File: src/rtl/bht_access_scheduler.sv
// bht_access_scheduler
//   Arbitrates fetch-side predict requests and resolve-side update requests onto
//   the shared branch history table, issuing at most one command per cycle.
//   Updates are queued in an in-order FIFO. A starvation counter forces an
//   update after STARVE_MAX predicts have issued while updates were waiting.
//
// Ports
//   clock, reset                    clock and asynchronous active-high reset
//   pred_req/pred_addr/pred_ready   predict request handshake from fetch
//   pred_valid/pred_taken           prediction response, two cycles after accept
//   upd_valid/upd_addr/upd_result   update offer from resolve
//   upd_ready/upd_count             FIFO has space / FIFO occupancy
//   bht_addr/bht_predict/
//   bht_update/bht_result           registered command to the BHT
//   bht_prediction                  prediction read back from the BHT
module bht_access_scheduler #(
    parameter int ADDR_W     = 11,
    parameter int UPD_DEPTH  = 4,
    parameter int STARVE_MAX = 3
) (
    input  logic                           clock,
    input  logic                           reset,
    input  logic                           pred_req,
    input  logic [ADDR_W-1:0]              pred_addr,
    output logic                           pred_ready,
    output logic                           pred_valid,
    output logic                           pred_taken,
    input  logic                           upd_valid,
    input  logic [ADDR_W-1:0]              upd_addr,
    input  logic                           upd_result,
    output logic                           upd_ready,
    output logic [$clog2(UPD_DEPTH+1)-1:0] upd_count,
    output logic [ADDR_W-1:0]              bht_addr,
    output logic                           bht_predict,
    output logic                           bht_update,
    output logic                           bht_result,
    input  logic                           bht_prediction
);

    localparam int PTR_W = $clog2(UPD_DEPTH);
    localparam int CNT_W = $clog2(UPD_DEPTH + 1);
    localparam int STV_W = $clog2(STARVE_MAX + 1);

    typedef enum logic [1:0] {
        IDLE       = 2'd0,
        ISSUE_PRED = 2'd1,
        ISSUE_UPD  = 2'd2
    } state_t;

    state_t            state;
    logic [ADDR_W-1:0] fifo_addr   [UPD_DEPTH];
    logic              fifo_result [UPD_DEPTH];
    logic [PTR_W-1:0]  wr_ptr;
    logic [PTR_W-1:0]  rd_ptr;
    logic [STV_W-1:0]  starve_cnt;

    logic fifo_nonempty;
    logic force_upd;
    logic take_pred;
    logic push;
    logic pop;

    assign fifo_nonempty = (upd_count != '0);
    assign force_upd     = fifo_nonempty && (starve_cnt == STV_W'(STARVE_MAX));
    assign pred_ready    = !reset && !force_upd;
    // Full means full: a pop on the same edge does not open a slot.
    assign upd_ready     = !reset && (upd_count != CNT_W'(UPD_DEPTH));
    assign push          = upd_valid && upd_ready;
    assign take_pred     = pred_req && !force_upd;
    // Pop on a forced update, or when no predict wants the slot.
    assign pop           = fifo_nonempty && !take_pred;

    // The BHT answers in the cycle after it samples bht_predict.
    assign pred_taken    = bht_prediction;

    always_ff @(posedge clock) begin
        if (push) begin
            fifo_addr[wr_ptr]   <= upd_addr;
            fifo_result[wr_ptr] <= upd_result;
        end
    end

    always_ff @(posedge clock or posedge reset) begin
        if (reset) begin
            state       <= IDLE;
            wr_ptr      <= '0;
            rd_ptr      <= '0;
            upd_count   <= '0;
            starve_cnt  <= '0;
            bht_addr    <= '0;
            bht_predict <= 1'b0;
            bht_update  <= 1'b0;
            bht_result  <= 1'b0;
            pred_valid  <= 1'b0;
        end else begin
            pred_valid <= (state == ISSUE_PRED);

            if (push) begin
                wr_ptr <= wr_ptr + 1'b1;
            end
            if (pop) begin
                rd_ptr <= rd_ptr + 1'b1;
            end
            upd_count <= upd_count + CNT_W'(push) - CNT_W'(pop);

            if (pop) begin
                state       <= ISSUE_UPD;
                bht_predict <= 1'b0;
                bht_update  <= 1'b1;
                bht_addr    <= fifo_addr[rd_ptr];
                bht_result  <= fifo_result[rd_ptr];
                starve_cnt  <= '0;
            end else if (take_pred) begin
                state       <= ISSUE_PRED;
                bht_predict <= 1'b1;
                bht_update  <= 1'b0;
                bht_addr    <= pred_addr;
                // Only predicts that overtake a waiting update count as starvation.
                if (fifo_nonempty && (starve_cnt != STV_W'(STARVE_MAX))) begin
                    starve_cnt <= starve_cnt + 1'b1;
                end
            end else begin
                state       <= IDLE;
                bht_predict <= 1'b0;
                bht_update  <= 1'b0;
            end
        end
    end

endmodule

File: config.mk
export PLATFORM = asap7
export DESIGN_NAME = bht_access_scheduler
export DESIGN_NICKNAME = d
export VERILOG_FILES = /design/src/rtl/bht_access_scheduler.sv
export SDC_FILE = /design/constraint.sdc
export NUM_CORES = 1
export LEC_CHECK = 0
export ABC_AREA = 1
export BUFFER_PORTS_ARGS = -buffer_cell BUFx2_ASAP7_75t_R
export CAP_MARGIN = 5
export CORE_UTILIZATION = 40
export CORNER = BC
export CTS_BUF_LIST = BUFx16f_ASAP7_75t_R
export CTS_CLUSTER_SIZE = 16
export DETAILED_ROUTE_END_ITERATION = 7
export GPL_TIMING_DRIVEN = 0
export PLACE_DENSITY = 0.66
export REMOVE_ABC_BUFFERS = 1
export SETUP_SLACK_MARGIN = 40.0
export SYNTH_ARGS = -nofsm -noshare
export SYNTH_HDL_FRONTEND = slang
export SYNTH_SLANG_ARGS = --single-unit
File: constraint.sdc
# times in ps, capacitances in fF
create_clock -name clock -period 425 [get_ports clock]
set_input_delay 127.5 -clock clock [delete_from_list [all_inputs] [get_ports clock]]
set_output_delay 127.5 -clock clock [all_outputs]
set_load 5 [all_outputs]
==> report_table.html, run 1 <==
<table>
<tr><th>Metric</th><th>Value</th></tr>
<tr><th colspan="2">Clock network</th></tr>
<tr><td>Number of buffers created by CTS</td><td>9</td></tr>
<tr><td>Clock tree from TritonCTS</td><td>built</td></tr>
<tr><td>CTS Sinks</td><td>72</td></tr>
<tr><td>Clock-pin slew on the worst setup and hold paths</td><td>8 ps</td></tr>
<tr><td>Cell at the root of the clock tree</td><td>BUFx16f_ASAP7_75t_R</td></tr>
<tr><td>Clock Latency Late Sink</td><td>38 ps</td></tr>
<tr><td>Max Buffers Root-to-Sink</td><td>2</td></tr>
<tr><td>Count of H-tree levels built during CTS</td><td>3</td></tr>
<tr><th colspan="2">Layout</th></tr>
<tr><td>Diodes inserted</td><td>0</td></tr>
<tr><td>Area growth from synthesis to final layout</td><td>15.7%</td></tr>
<tr><td>Number of nets in the layout</td><td>about 510</td></tr>
<tr><td>Fill cell instance count of the final layout</td><td>705</td></tr>
<tr><td>Share of final-layout standard cells stronger than drive strength 1</td><td>19.9%</td></tr>
<tr><th colspan="2">Flow run</th></tr>
<tr><td>Total of max-cap violations</td><td>0</td></tr>
<tr><th colspan="2">Power</th></tr>
<tr><td>Relative contribution of sequential cells to total power</td><td>between 30% and 40%</td></tr>
<tr><td>Power share of the clock group</td><td>19.6%</td></tr>
<tr><td>Max VDD drop</td><td>6320 uV</td></tr>
<tr><td>Power per cell area</td><td>26600 nW/um2</td></tr>
<tr><td>Internal power consumption</td><td>1.05 mW</td></tr>
<tr><td>Cell leakage power</td><td>34.2 nW</td></tr>
<tr><td>Net Sw Frac</td><td>between 30% and 40%</td></tr>
<tr><td>Comb power frac</td><td>between 40% and 50%</td></tr>
<tr><td>Switching power summed over all nets</td><td>0.658 mW</td></tr>
<tr><td>Pwr Total</td><td>1.71 mW</td></tr>
<tr><th colspan="2">Worst hold path</th></tr>
<tr><td>Hold Path Origin</td><td>bht_predict</td></tr>
<tr><td>Endpoint, Worst Hold</td><td>pred_valid</td></tr>
<tr><td>Number of cells on the worst hold path</td><td>1</td></tr>
<tr><td>HP Class</td><td>reg2reg</td></tr>
<tr><th colspan="2">Die</th></tr>
<tr><td>Vert. Die Dim</td><td>about 14 um</td></tr>
<tr><td>Std-Cell Core Area</td><td>around 140 um2</td></tr>
<tr><td>Starting utilization of the core area</td><td>between 40 and 50%</td></tr>
<tr><td>I/O pins</td><td>49</td></tr>
<tr><td>Overall die width</td><td>13.8 um</td></tr>
<tr><td>Overall die area</td><td>190 um2</td></tr>
<tr><td>Number of placement rows</td><td>43</td></tr>
<tr><th colspan="2">Timing</th></tr>
<tr><td>Final setup vio count</td><td>0</td></tr>
<tr><td>Layout Skew</td><td>approximately 4.3 ps</td></tr>
<tr><td>Slew headroom</td><td>31.1%</td></tr>
<tr><td>Worst Tran Pin Value</td><td>about 220 ps</td></tr>
<tr><td>Final Max Tran Viols</td><td>0</td></tr>
<tr><td>Highest Clock Rate</td><td>2.75 GHz</td></tr>
<tr><td>Hold violation total from the final report</td><td>0</td></tr>
<tr><td>Crit path time final</td><td>364 ps</td></tr>
<tr><td>Share of the cycle needed by the critical path after routing</td><td>85.7%</td></tr>
<tr><td>Total negative slack</td><td>0 ps</td></tr>
<tr><td>Setup repair after global routing missed its margin</td><td>no</td></tr>
<tr><th colspan="2">Setup path</th></tr>
<tr><td>Cell breakdown of the critical path</td><td>BUFx2 &gt; INVx2 &gt; OAI21x1 &gt; INVx1 &gt; BUFx2</td></tr>
<tr><td>Stage delay of the slowest cell on the critical path</td><td>35 ps</td></tr>
<tr><td>Endpoint of the most critical register-to-register path</td><td>upd_count[2]</td></tr>
<tr><td>Slack of the worst reg-to-reg path</td><td>between 100 and 150 ps</td></tr>
<tr><td>Critical path startpoint category</td><td>primary input</td></tr>
<tr><td>Required time at the endpoint of the critical path</td><td>298 ps</td></tr>
<tr><td>Worst Path Class, Setup</td><td>in2out</td></tr>
<tr><td>Startpoint of the lowest-slack register-to-register path</td><td>upd_count[1]</td></tr>
<tr><td>Maximum fanout along the worst path</td><td>26</td></tr>
<tr><td>Depth of the worst register-to-register path</td><td>7</td></tr>
<tr><td>Critical Path AT</td><td>237 ps</td></tr>
<tr><td>Type of destination of the critical path</td><td>output port</td></tr>
<tr><td>Most repeated library cell on the critical path</td><td>BUFx2_ASAP7_75t_R</td></tr>
<tr><td>Library cell contributing the largest single delay on the critical path</td><td>INVx2_ASAP7_75t_R</td></tr>
<tr><th colspan="2">Placement</th></tr>
<tr><td>Global placer's final weighted congestion</td><td>0.514</td></tr>
<tr><td>Dpl hpwl</td><td>625 um</td></tr>
<tr><td>Port Buffer Count</td><td>46</td></tr>
<tr><th colspan="2">Drt</th></tr>
<tr><td>DRC marker count from the first detailed-route iteration</td><td>between 50 and 60</td></tr>
<tr><td>Antenna viol nets, final</td><td>0</td></tr>
<tr><td>Detailed Routing Iterations Pass 1</td><td>4</td></tr>
<tr><td>Vias/cell</td><td>approximately 6.0</td></tr>
<tr><td>DR vias</td><td>3435</td></tr>
<tr><td>Detail-routed net length per standard cell</td><td>~1.6 um</td></tr>
<tr><td>Drt total wl</td><td>900 um</td></tr>
<tr><td># DRC</td><td>0</td></tr>
<tr><th colspan="2">Synthesis</th></tr>
<tr><td>Most frequently used cell type in the post-synthesis netlist</td><td>AO21x1_ASAP7_75t_R</td></tr>
<tr><td>Top cells by area, synth</td><td>DFFHQNx1_ASAP7_75t_R, DFFASRHQNx1_ASAP7_75t_R, AO21x1_ASAP7_75t_R, OAI21x1_ASAP7_75t_R, NAND2x1_ASAP7_75t_R</td></tr>
<tr><td>Synth unique cells</td><td>24</td></tr>
<tr><td>Warnings, synthesis</td><td>1</td></tr>
<tr><td>XOR/XNOR share of the synthesized area</td><td>around 2.3%</td></tr>
<tr><td>Total standard cell area after synthesis</td><td>roughly 56 um2</td></tr>
<tr><td>Simple logic cell fraction of the synthesized area</td><td>between 20% and 30%</td></tr>
<tr><td>Sequential share of the synthesized area</td><td>41.5%</td></tr>
<tr><td>Post-synthesis sequential element count</td><td>between 70 and 80</td></tr>
<tr><td>Share of the synthesized area in the top cell type</td><td>25.2%</td></tr>
<tr><td>Synthesized-area fraction occupied by ao, oa, aoi and oai cells</td><td>23.2%</td></tr>
<tr><td>Adder-cell share of the synthesized area</td><td>0.367%</td></tr>
<tr><td>Largest family of logic cells by synthesized area</td><td>simple AND/OR/NAND/NOR gates</td></tr>
<tr><td>Commonest cells post-synth</td><td>AO21x1_ASAP7_75t_R, INVx1_ASAP7_75t_R, NAND2x1_ASAP7_75t_R, DFFHQNx1_ASAP7_75t_R, OAI21x1_ASAP7_75t_R</td></tr>
<tr><td>Ys flop type</td><td>DFFHQNx1_ASAP7_75t_R</td></tr>
<tr><td>Synth async-reset ratio</td><td>around 33%</td></tr>
<tr><td>Synthesized instance count</td><td>423</td></tr>
<tr><td>Cell type with the highest aggregate area in the netlist</td><td>DFFHQNx1_ASAP7_75t_R</td></tr>
<tr><td>Syn_area_per_cell</td><td>0.131 um2</td></tr>
<tr><th colspan="2">GRT</th></tr>
<tr><td>GRT Total Usage</td><td>under 10%</td></tr>
<tr><td>Grt total ovfl</td><td>0</td></tr>
<tr><td>Pin count of the biggest net entering global routing</td><td>37</td></tr>
<tr><td>Vias in the first global route</td><td>3424</td></tr>
<tr><td>Global-route wire length before repair</td><td>1.56 mm</td></tr>
<tr><th colspan="2">Outcome</th></tr>
<tr><td>Run status</td><td>finished clean</td></tr>
</table>
## cells by family (layout without fill, tap and decap cells)
| logic type | count (synthesis) | after routing |
|---|---|---|
| AO/OA/AOI/OAI | 126 | 126 |
| buffers and inverters | 91 | 128 |
| flip-flops | 72 | 72 |
| AND/OR/NAND/NOR | 124 | 124 |
| other | 1 | 24 |
| XOR/XNOR | 8 | 8 |
| adder cells (fa/ha/maj) | 1 | 1 |
## how the worst max path moves through the flow
stage,from,end,slack (ps),depth (start not counted)
6_report,reset,upd_ready,61,5
5_1_grt,reset,upd_ready,55,5
4_1_cts,reset,upd_ready,63,5
3_5_place_dp,reset,upd_count[2],24,9
3_3_place_gp,reset,upd_count[2],28,9
2_1_floorplan,pred_req,upd_count[2],68,7
## per-layer routing
layer	wire, um	GRT usage, %	up-vias
M7	0	0	-
M4	51	1.35	35
M3	434	12.1	111
M5	43	3.18	2
M1	-	-	1427
M6	3	0	0
M2	368	14.2	1860
## power by group through the flow
stage	registers [mW]	logic, mW	clock network [mW]
after floorplan	0.582	0.676	0
after global placement	0.595	0.770	0
after detailed placement	0.598	0.789	0
after CTS	0.591	0.793	0.337
after global routing	0.599	0.830	0.345
final	0.590	0.786	0.335
## critical path, delay by kind of cell
kind                   cells  cell delay, ps
buffers and inverters      4              80
AOI/OAI and AO/OA          1              20
## registers in the layout, summed over array words and instances, names as in the netlist, 2 cells and up
signal / flops
bht_addr: 11
fifo_addr: 44
fifo_result: 4
rd_ptr: 2
starve_cnt: 2
upd_count: 3
wr_ptr: 2
## area by class of cell
class,count,area [um2],area share [%]
multi-input combinational,259,27.5,42.7
clock inverter,6,0.394,0.612
inverter,64,2.84,4.42
tie,24,1.05,1.63
timing repair buffer,48,3.76,5.85
tap,86,2.51,3.90
clock buffer,10,3.21,4.99
sequential,72,23.1,35.9
## repair_timing
item / 4_1_cts / 5_1_grt
hold buffers: 0 / 0
hold endpoints to repair: 0 / 0
endpoints found under the setup margin: 1 / 0
setup buffers: 1 / 0
gates resized for setup: 0 / 0
## through the flow
step / instances / hold WS (ps) / utilization, % / worst slack (ps) / cell area (um2)
CTS: 569 / 41.1 / 47.3 / 62.5 / 64.3
detailed placement: 552 / 40.6 / 44.6 / 23.9 / 60.6
floorplan: 419 / 39.1 / - / 68.1 / 54.4
global route: 569 / 42.0 / 47.3 / 54.9 / 64.3
finish: 569 / 40.6 / 47.3 / 60.7 / 64.3
global placement: 551 / 40.2 / 44.3 / 28.2 / 60.3
## placed cells by master, fill, tap and decap left out, types with 8 or more instances in the layout
| master | instances |
|---|---|
| DFFHQNx1_ASAP7_75t_R | 48 |
| OAI21x1_ASAP7_75t_R | 38 |
| XOR2x2_ASAP7_75t_R | 8 |
| AND2x2_ASAP7_75t_R | 15 |
| NAND3x1_ASAP7_75t_R | 24 |
| BUFx16f_ASAP7_75t_R | 11 |
| BUFx2_ASAP7_75t_R | 46 |
| AO21x1_ASAP7_75t_R | 72 |
| NOR2x1_ASAP7_75t_R | 30 |
| DFFASRHQNx1_ASAP7_75t_R | 24 |
| TIEHIx1_ASAP7_75t_R | 24 |
| INVx1_ASAP7_75t_R | 61 |
| NAND2x1_ASAP7_75t_R | 50 |
| OAI22x1_ASAP7_75t_R | 12 |
No activity file was read; power rests on OpenSTA's default activity.
==> inputs of run 2 (changes only) <==
- ABC_AREA: 1 -> not set
==> run 2 against run 1 <==
Compared with the run above:
- synthesized cell count decreased by 7.1%
- largest power group unchanged
- largest cell class is now flip-flops and latches
- hold slack got worse by 3.4 ps
- combinational power decreased by 19%
- count of clock-buffer cells in the layout fell by 1
- utilization is 0.13 points lower
- fmax up 4.3%
==> report_table.html, run 2 <==
<table>
<tr><th>Metric</th><th>Value</th></tr>
<tr><th colspan="2">Outcome</th></tr>
<tr><td>Run status</td><td>finished clean</td></tr>
<tr><th colspan="2">Clock network</th></tr>
<tr><td>Resize count post-CTS</td><td>0 (unchanged)</td></tr>
<tr><td>Count of H-tree levels built during CTS</td><td>3 (unchanged)</td></tr>
<tr><td>Clock-pin slew on the worst setup and hold paths</td><td>11 ps (+3 ps)</td></tr>
<tr><td>Hold-fix buffers, CTS</td><td>0 (unchanged)</td></tr>
<tr><td>Max Buffers Root-to-Sink</td><td>2 (unchanged)</td></tr>
<tr><td>Number of buffers created by CTS</td><td>9 (unchanged)</td></tr>
<tr><td>Post-CTS setup buffer count</td><td>0 (-1)</td></tr>
<tr><td>CTS Sinks</td><td>72 (unchanged)</td></tr>
<tr><td>Clock tree from TritonCTS</td><td>built</td></tr>
<tr><td>Clock Latency Late Sink</td><td>38 ps (about the same)</td></tr>
<tr><td>Cell at the root of the clock tree</td><td>BUFx16f_ASAP7_75t_R</td></tr>
<tr><th colspan="2">Placement</th></tr>
<tr><td>Cell count after placement</td><td>513 (-7.1%)</td></tr>
<tr><td>Port Buffer Count</td><td>46 (unchanged)</td></tr>
<tr><td>Post-place instance area</td><td>55.6 um2 (-8.2%)</td></tr>
<tr><td>Dpl hpwl</td><td>645 um (+3.3%)</td></tr>
<tr><td>Global placer's final weighted congestion</td><td>0.523 (+1.7%)</td></tr>
<tr><th colspan="2">Synthesis</th></tr>
<tr><td>Share of the synthesized area in the top cell type</td><td>27.3% (+2.2 points)</td></tr>
<tr><td>Synthesized instance count</td><td>393 (-7.1%)</td></tr>
<tr><td>Cell type with the highest aggregate area in the netlist</td><td>DFFHQNx1_ASAP7_75t_R</td></tr>
<tr><td>Post-synthesis sequential element count</td><td>72 (unchanged)</td></tr>
<tr><td>Warnings, synthesis</td><td>1 (unchanged)</td></tr>
<tr><td>Commonest cells post-synth</td><td>INVx1_ASAP7_75t_R, DFFHQNx1_ASAP7_75t_R, AND4x1_ASAP7_75t_R, AO21x1_ASAP7_75t_R</td></tr>
<tr><td>Synth unique cells</td><td>29 (+21%)</td></tr>
<tr><td>Top cells by area, synth</td><td>DFFHQNx1_ASAP7_75t_R, DFFASRHQNx1_ASAP7_75t_R, AND4x1_ASAP7_75t_R, INVx1_ASAP7_75t_R, AO21x1_ASAP7_75t_R</td></tr>
<tr><td>Ys flop type</td><td>DFFHQNx1_ASAP7_75t_R</td></tr>
<tr><td>Most frequently used cell type in the post-synthesis netlist</td><td>INVx1_ASAP7_75t_R</td></tr>
<tr><td>Synth async-reset ratio</td><td>33.3% (unchanged)</td></tr>
<tr><td>Sequential share of the synthesized area</td><td>45.1% (+3.6 points)</td></tr>
<tr><td>Total standard cell area after synthesis</td><td>51.2 um2 (-7.9%)</td></tr>
<tr><td>Syn_area_per_cell</td><td>0.130 um2 (-0.89%)</td></tr>
<tr><th colspan="2">Setup path</th></tr>
<tr><td>Slack of the worst reg-to-reg path</td><td>110 ps (about the same)</td></tr>
<tr><td>Critical path startpoint category</td><td>primary input</td></tr>
<tr><td>Worst Path Class, Setup</td><td>in2out</td></tr>
<tr><td>Type of destination of the critical path</td><td>output port</td></tr>
<tr><td>Required time at the endpoint of the critical path</td><td>298 ps (about the same)</td></tr>
<tr><td>Depth of the worst register-to-register path</td><td>3 (-4)</td></tr>
<tr><td>End point of the critical path</td><td>pred_ready</td></tr>
<tr><td>Maximum fanout along the worst path</td><td>27 (+3.8%)</td></tr>
<tr><td>Startpoint of the lowest-slack register-to-register path</td><td>wr_ptr[1]</td></tr>
<tr><td>Endpoint of the most critical register-to-register path</td><td>fifo_addr[3][0]</td></tr>
<tr><td>Worst Setup SP</td><td>reset</td></tr>
<tr><td>Critical Path AT</td><td>222 ps (-15 ps)</td></tr>
<tr><th colspan="2">Flow run</th></tr>
<tr><td>Total of max-cap violations</td><td>0 (unchanged)</td></tr>
<tr><th colspan="2">Timing</th></tr>
<tr><td>Worst hold margin</td><td>37.1 ps (-3.45 ps)</td></tr>
<tr><td>Total negative slack</td><td>0 ps (unchanged)</td></tr>
<tr><td>Final setup vio count</td><td>0 (unchanged)</td></tr>
<tr><td>Layout Skew</td><td>3.77 ps (-0.570 ps)</td></tr>
<tr><td>Setup repair after global routing missed its margin</td><td>no</td></tr>
<tr><td>Hold violation total from the final report</td><td>0 (unchanged)</td></tr>
<tr><td>Final Max Tran Viols</td><td>0 (unchanged)</td></tr>
<tr><td>Worst Tran Pin Value</td><td>209 ps (-11.7 ps)</td></tr>
<tr><td>Highest Clock Rate</td><td>2.86 GHz (+4.3%)</td></tr>
<tr><td>Slew headroom</td><td>34.7% (+3.7 points)</td></tr>
<tr><td>Crit path time final</td><td>349 ps (-14.9 ps)</td></tr>
<tr><td>Share of the cycle needed by the critical path after routing</td><td>82.2% (-3.5 points)</td></tr>
<tr><th colspan="2">Die</th></tr>
<tr><td>Starting utilization of the core area</td><td>41.0% (+0.11 points)</td></tr>
<tr><td>Number of placement rows</td><td>41 (-4.7%)</td></tr>
<tr><td>Overall die width</td><td>13.3 um (-3.5%)</td></tr>
<tr><td>Overall die area</td><td>177 um2 (-6.8%)</td></tr>
<tr><td>I/O pins</td><td>49 (unchanged)</td></tr>
<tr><td>Vert. Die Dim</td><td>13.3 um (-3.5%)</td></tr>
<tr><td>Std-Cell Core Area</td><td>125 um2 (-8.2%)</td></tr>
<tr><th colspan="2">GRT</th></tr>
<tr><td>Pin count of the biggest net entering global routing</td><td>41 (+11%)</td></tr>
<tr><td>GRT Total Usage</td><td>7.23% (+0.95 points)</td></tr>
<tr><td>Grt total ovfl</td><td>0 (unchanged)</td></tr>
<tr><td>Vias in the first global route</td><td>3234 (-5.5%)</td></tr>
<tr><td>Global-route wire length before repair</td><td>1.63 mm (+4.5%)</td></tr>
<tr><th colspan="2">Layout</th></tr>
<tr><td>Diodes inserted</td><td>0 (unchanged)</td></tr>
<tr><td>Cell Count, Final, Fillers Out</td><td>529 (-7.0%)</td></tr>
<tr><td>Number of nets in the layout</td><td>471 (-7.1%)</td></tr>
<tr><td>Number of flip-flops under the largest register name</td><td>44 (unchanged)</td></tr>
<tr><td>Final Instance Area</td><td>58.9 um2 (-8.4%)</td></tr>
<tr><td>Area growth from synthesis to final layout</td><td>15.1%</td></tr>
<tr><td>Largest reg by FF count</td><td>fifo_addr</td></tr>
<tr><td>Registers with the most flip-flops</td><td>fifo_addr x44, bht_addr x11, fifo_result x4</td></tr>
<tr><td>Commonest cells after routing, fill and taps aside</td><td>INVx1_ASAP7_75t_R, DFFHQNx1_ASAP7_75t_R, BUFx2_ASAP7_75t_R</td></tr>
<tr><td>Leading cell type in the layout, fill and taps excluded</td><td>INVx1_ASAP7_75t_R</td></tr>
<tr><td>Share of final-layout standard cells stronger than drive strength 1</td><td>29.1% (+9.2 points)</td></tr>
<tr><th colspan="2">Drt</th></tr>
<tr><td>Drt total wl</td><td>1.03 mm (+14%)</td></tr>
<tr><td>DRC marker count from the first detailed-route iteration</td><td>86 (+59%)</td></tr>
<tr><td># DRC</td><td>0 (unchanged)</td></tr>
<tr><td>DR vias</td><td>3637 (+5.9%)</td></tr>
<tr><td>Detail-routed net length per standard cell</td><td>1.94 um (+23%)</td></tr>
<tr><td>Vias/cell</td><td>6.88 (+14%)</td></tr>
<tr><td>Detailed Routing Iterations Pass 1</td><td>4 (unchanged)</td></tr>
<tr><td>Antenna viol nets, final</td><td>0 (unchanged)</td></tr>
<tr><th colspan="2">Worst hold path</th></tr>
<tr><td>Hold Path Origin</td><td>fifo_addr[2][1]</td></tr>
<tr><td>HP Class</td><td>reg2reg</td></tr>
<tr><th colspan="2">Power</th></tr>
<tr><td>Max VDD drop</td><td>9720 uV (+54%)</td></tr>
<tr><td>Cell leakage power</td><td>32.0 nW (-6.5%)</td></tr>
<tr><td>Power per cell area</td><td>26300 nW/um2 (-1.3%)</td></tr>
<tr><td>Pwr Total</td><td>1.55 mW (-9.6%)</td></tr>
</table>
## run 2: area by class of cell
class / count / area (um2)
fillers: 659 / 66.0
flip-flops and latches: 72 / 23.1
well taps: 82 / 2.39
clock buffers: 9 / 2.89
repair buffers: 48 / 3.88
multi-input cells: 213 / 21.9
inverters: 74 / 3.32
clock inverters: 7 / 0.394
tie cells: 24 / 1.05
## run 2: critical path, stage by stage
cell                delay (ps)
BUFx2_ASAP7_75t_R           13
INVx2_ASAP7_75t_R           30
AND2x2_ASAP7_75t_R          30
BUFx2_ASAP7_75t_R           19
## run 2: kinds of logic after synthesis
logic type,Yosys count,synth area share (%)
adder cells (fa/ha/maj),1,0.399
flip-flops,72,45.1
other,1,0.0854
AO/OA/AOI/OAI,103,20.9
buffers and inverters,107,12.0
AND/OR/NAND/NOR,102,19.2
XOR/XNOR,7,2.22
## run 2: metrics by stage
stage | setup WS (ps) | util, %
after floorplan | 71.4 | -
after global placement | 33.1 | 44.1
after detailed placement | 31.4 | 44.5
after CTS | 68.5 | 47.1
after global routing | 58.8 | 47.1
final | 75.7 | 47.1
## run 2: worst min-delay path by stage
stage                                  to  slack [ps]  cells past startpoint
after CTS                 fifo_addr[2][1]          37                      1
after global placement    fifo_addr[2][1]          37                      1
after detailed placement  fifo_addr[2][1]          37                      1
after floorplan           fifo_addr[2][1]          36                      1
final                     fifo_addr[2][1]          37                      1
after global routing      fifo_addr[2][1]          38                      1
## run 2: layer usage
metal	vias to the layer above	share of wire (%)	wire length (um)	track usage [%]
M2	1986	40	408	16.6
M7	-	0	0	0
M1	1412	-	-	-
M4	31	9.6	99	2.19
M6	0	0	0	0
M5	0	3.4	35	3.08
M3	208	47	484	13.8
## run 2: power breakdown
part / internal (mW) / switching, mW / total, mW / leakage (nW)
Clock: 0.197 / 0.112 / 0.309 / 3.15
Combinational: 0.325 / 0.312 / 0.637 / 18.6
Sequential: 0.478 / 0.123 / 0.601 / 10.2
==> inputs of run 3 (changes only) <==
- PLACE_DENSITY: 0.66 -> 0.68
- clock period: 425 -> 300 ps (I/O delays scaled with it)
==> run 3 against run 2 <==
Compared with the run above:
- wire length up 7.0%
- count of clock-buffer cells in the layout did not move
- critical endpoint unchanged
- worst setup slack got worse by 31 ps
- sequential share of layout area shrank 0.63 points
- via count is 3.0% higher
- largest power group unchanged
- critical path type is now reg2out
- power rose by 44%
- hold slack gained 0.64 ps
==> report_table.html, run 3 (same netlist as run 2, synthesis figures left out) <==
<table>
<tr><th>Metric</th><th>Value</th></tr>
<tr><th colspan="2">Outcome</th></tr>
<tr><td>Run status</td><td>finished clean</td></tr>
<tr><th colspan="2">Placement</th></tr>
<tr><td>Post-place instance area</td><td>55.5 um2 (-0.21%)</td></tr>
<tr><td>Port Buffer Count</td><td>46 (unchanged)</td></tr>
<tr><td>Dpl hpwl</td><td>640 um (-0.74%)</td></tr>
<tr><td>Global placer's final weighted congestion</td><td>0.529 (+1.2%)</td></tr>
<tr><th colspan="2">Die</th></tr>
<tr><td>Overall die area</td><td>177 um2 (unchanged)</td></tr>
<tr><td>Number of placement rows</td><td>41 (unchanged)</td></tr>
<tr><td>Overall die width</td><td>13.3 um (unchanged)</td></tr>
<tr><td>Vert. Die Dim</td><td>13.3 um (unchanged)</td></tr>
<tr><td>I/O pins</td><td>49 (unchanged)</td></tr>
<tr><td>Std-Cell Core Area</td><td>125 um2 (unchanged)</td></tr>
<tr><td>Starting utilization of the core area</td><td>41.0% (unchanged)</td></tr>
<tr><th colspan="2">Setup path</th></tr>
<tr><td>Maximum fanout along the worst path</td><td>3 (-89%)</td></tr>
<tr><td>Library cell contributing the largest single delay on the critical path</td><td>DFFASRHQNx1_ASAP7_75t_R</td></tr>
<tr><td>Critical path startpoint category</td><td>flop</td></tr>
<tr><td>Slack of the worst reg-to-reg path</td><td>53 ps (-57 ps)</td></tr>
<tr><td>Required time at the endpoint of the critical path</td><td>210 ps (-87 ps)</td></tr>
<tr><td>Depth of the worst register-to-register path</td><td>9 (+6)</td></tr>
<tr><td>Cell breakdown of the critical path</td><td>AND3x4 &gt; OR3x1 &gt; AND2x2 &gt; BUFx2</td></tr>
<tr><td>Endpoint of the most critical register-to-register path</td><td>upd_count[2]</td></tr>
<tr><td>Startpoint of the lowest-slack register-to-register path</td><td>upd_count[0]</td></tr>
<tr><td>Worst Path Class, Setup</td><td>reg2out</td></tr>
<tr><td>Stage delay of the slowest cell on the critical path</td><td>43 ps (+13 ps)</td></tr>
<tr><td>Type of destination of the critical path</td><td>output port</td></tr>
<tr><td>Critical Path AT</td><td>166 ps (-56 ps)</td></tr>
<tr><th colspan="2">Timing</th></tr>
<tr><td>Final setup vio count</td><td>0 (unchanged)</td></tr>
<tr><td>Final Max Tran Viols</td><td>0 (unchanged)</td></tr>
<tr><td>Layout Skew</td><td>3.78 ps (+0.00274 ps)</td></tr>
<tr><td>Crit path time final</td><td>roughly 260 ps</td></tr>
<tr><td>Highest Clock Rate</td><td>3.91 GHz</td></tr>
<tr><td>Hold violation total from the final report</td><td>0 (unchanged)</td></tr>
<tr><td>Worst Tran Pin Value</td><td>130 ps (-78.5 ps)</td></tr>
<tr><td>Total negative slack</td><td>0 ps (unchanged)</td></tr>
<tr><td>Share of the cycle needed by the critical path after routing</td><td>between 80% and 90%</td></tr>
<tr><td>Slew headroom</td><td>59.3% (+25 points)</td></tr>
<tr><td>Setup repair after global routing missed its margin</td><td>no</td></tr>
<tr><th colspan="2">Clock network</th></tr>
<tr><td>Max Buffers Root-to-Sink</td><td>2 (unchanged)</td></tr>
<tr><td>Number of buffers created by CTS</td><td>9 (unchanged)</td></tr>
<tr><td>Cell at the root of the clock tree</td><td>BUFx16f_ASAP7_75t_R</td></tr>
<tr><td>Clock Latency Late Sink</td><td>38 ps (about the same)</td></tr>
<tr><td>Hold-fix buffers, CTS</td><td>0 (unchanged)</td></tr>
<tr><td>Count of H-tree levels built during CTS</td><td>3 (unchanged)</td></tr>
<tr><td>Clock-pin slew on the worst setup and hold paths</td><td>8 ps (-3 ps)</td></tr>
<tr><td>CTS Sinks</td><td>72 (unchanged)</td></tr>
<tr><td>Clock tree from TritonCTS</td><td>built</td></tr>
<tr><th colspan="2">Layout</th></tr>
<tr><td>Leading cell type in the layout, fill and taps excluded</td><td>INVx1_ASAP7_75t_R</td></tr>
<tr><td>Largest reg by FF count</td><td>fifo_addr</td></tr>
<tr><td>Diodes inserted</td><td>0 (unchanged)</td></tr>
<tr><td>Registers with the most flip-flops</td><td>fifo_addr x44, bht_addr x11, fifo_result x4</td></tr>
<tr><td>Commonest cells after routing, fill and taps aside</td><td>INVx1_ASAP7_75t_R, DFFHQNx1_ASAP7_75t_R, BUFx2_ASAP7_75t_R</td></tr>
<tr><td>Number of nets in the layout</td><td>481 (+2.1%)</td></tr>
<tr><td>Share of final-layout standard cells stronger than drive strength 1</td><td>30.9% (+1.8 points)</td></tr>
<tr><td>Number of flip-flops under the largest register name</td><td>44 (unchanged)</td></tr>
<tr><td>Area growth from synthesis to final layout</td><td>16.9%</td></tr>
<tr><td>Final Instance Area</td><td>59.9 um2 (+1.6%)</td></tr>
<tr><th colspan="2">Drt</th></tr>
<tr><td>Routed length on M2</td><td>415 um (+1.7%)</td></tr>
<tr><td>Highest metal layer with signal wires</td><td>M5</td></tr>
<tr><td>Routed wl M4</td><td>107 um (+8.1%)</td></tr>
<tr><td>DR vias</td><td>3745 (+3.0%)</td></tr>
<tr><td>Drt total wl</td><td>1.10 mm (+7.0%)</td></tr>
<tr><td># DRC</td><td>0 (unchanged)</td></tr>
<tr><td>Antenna viol nets, final</td><td>0 (unchanged)</td></tr>
<tr><td>Detailed Routing Iterations Pass 1</td><td>4 (unchanged)</td></tr>
<tr><td>Vias/cell</td><td>6.95 (+1.1%)</td></tr>
<tr><td>DRC marker count from the first detailed-route iteration</td><td>86 (unchanged)</td></tr>
<tr><td>Routed wl M3</td><td>536 um (+11%)</td></tr>
<tr><td>Detail-routed net length per standard cell</td><td>2.04 um (+5.0%)</td></tr>
<tr><th colspan="2">Worst hold path</th></tr>
<tr><td>HP Class</td><td>reg2reg</td></tr>
<tr><td>Hold Path Origin</td><td>fifo_addr[2][1]</td></tr>
<tr><td>Number of cells on the worst hold path</td><td>1 (unchanged)</td></tr>
<tr><td>Endpoint, Worst Hold</td><td>fifo_addr[2][1]</td></tr>
<tr><th colspan="2">Flow run</th></tr>
<tr><td>Total of max-cap violations</td><td>0 (unchanged)</td></tr>
<tr><th colspan="2">GRT</th></tr>
<tr><td>Global-route wire length before repair</td><td>1.71 mm (+4.6%)</td></tr>
<tr><td>Grt total ovfl</td><td>0 (unchanged)</td></tr>
<tr><td>GRT Total Usage</td><td>7.67% (+0.44 points)</td></tr>
<tr><td>Vias in the first global route</td><td>3438 (+6.3%)</td></tr>
<tr><td>Pin count of the biggest net entering global routing</td><td>30 (-27%)</td></tr>
<tr><th colspan="2">Power</th></tr>
<tr><td>Max VDD drop</td><td>14100 uV (+45%)</td></tr>
<tr><td>Cell leakage power</td><td>32.7 nW (+2.3%)</td></tr>
<tr><td>Power per cell area</td><td>37300 nW/um2 (+42%)</td></tr>
</table>
run 3: repair_timing:
item,4_1_cts,5_1_grt
gates cloned,2,0
gates resized for setup,4,1
setup buffers,8,0
pin swaps,2,0
setup endpoints to repair,53,12
run 3: per-stage QoR:
| stage | utilization (%) | total power [mW] | worst slack [ps] | hold WS, ps | instances |
|---|---|---|---|---|---|
| 2_1_floorplan | - | 1.59 | -16.1 | 35.5 | 383 |
| 3_3_place_gp | 44.1 | 1.75 | -53.6 | 36.5 | 511 |
| 3_5_place_dp | 44.4 | 1.75 | -57.9 | 37.3 | 513 |
| 4_1_cts | 47.9 | 2.23 | 43.2 | 37.5 | 539 |
| 5_1_grt | 47.9 | 2.30 | 40.6 | 38.5 | 539 |
| 6_report | 47.9 | 2.23 | 44.4 | 37.8 | 539 |
run 3: how the worst max path moves through the flow:
stage               cells after the start         start      endpoint  slack, ps
global route                            4  upd_count[0]    pred_ready         41
finish                                  4  upd_count[0]    pred_ready         44
CTS                                     4         reset    pred_ready         43
floorplan                               7         reset  upd_count[2]        -16
global placement                        8         reset  upd_count[2]        -54
detailed placement                      8         reset  upd_count[2]        -58
run 3: where the power goes:
group          internal [mW]  leakage (nW)  switching (mW)
Clock                  0.277          3.10           0.156
Sequential             0.677          10.2           0.147
Combinational          0.485          19.4           0.489
Total                   1.44          32.7           0.792
run 3: routing by layer:
metal	track usage, %	vias to the layer above
M4	2.55	38
M2	16.6	2047
M3	15.6	222
M6	0	0
M7	0	-
M1	-	1438
M5	2.90	0
run 3: layout make-up:
type	count	area (um2)
inverters	74	3.40
flip-flops and latches	72	23.1
tie cells	24	1.05
well taps	82	2.39
clock buffers	9	2.89
clock inverters	7	0.350
multi-input cells	215	22.1
repair buffers	56	4.58
fillers	628	65.1
run 3: worst max-delay path: cells and delay by family (launching register included):
| family | cells | cell delay [ps] |
|---|---|---|
| buf+inv | 1 | 19 |
| flops | 1 | 43 |
| simple gates | 3 | 65 |
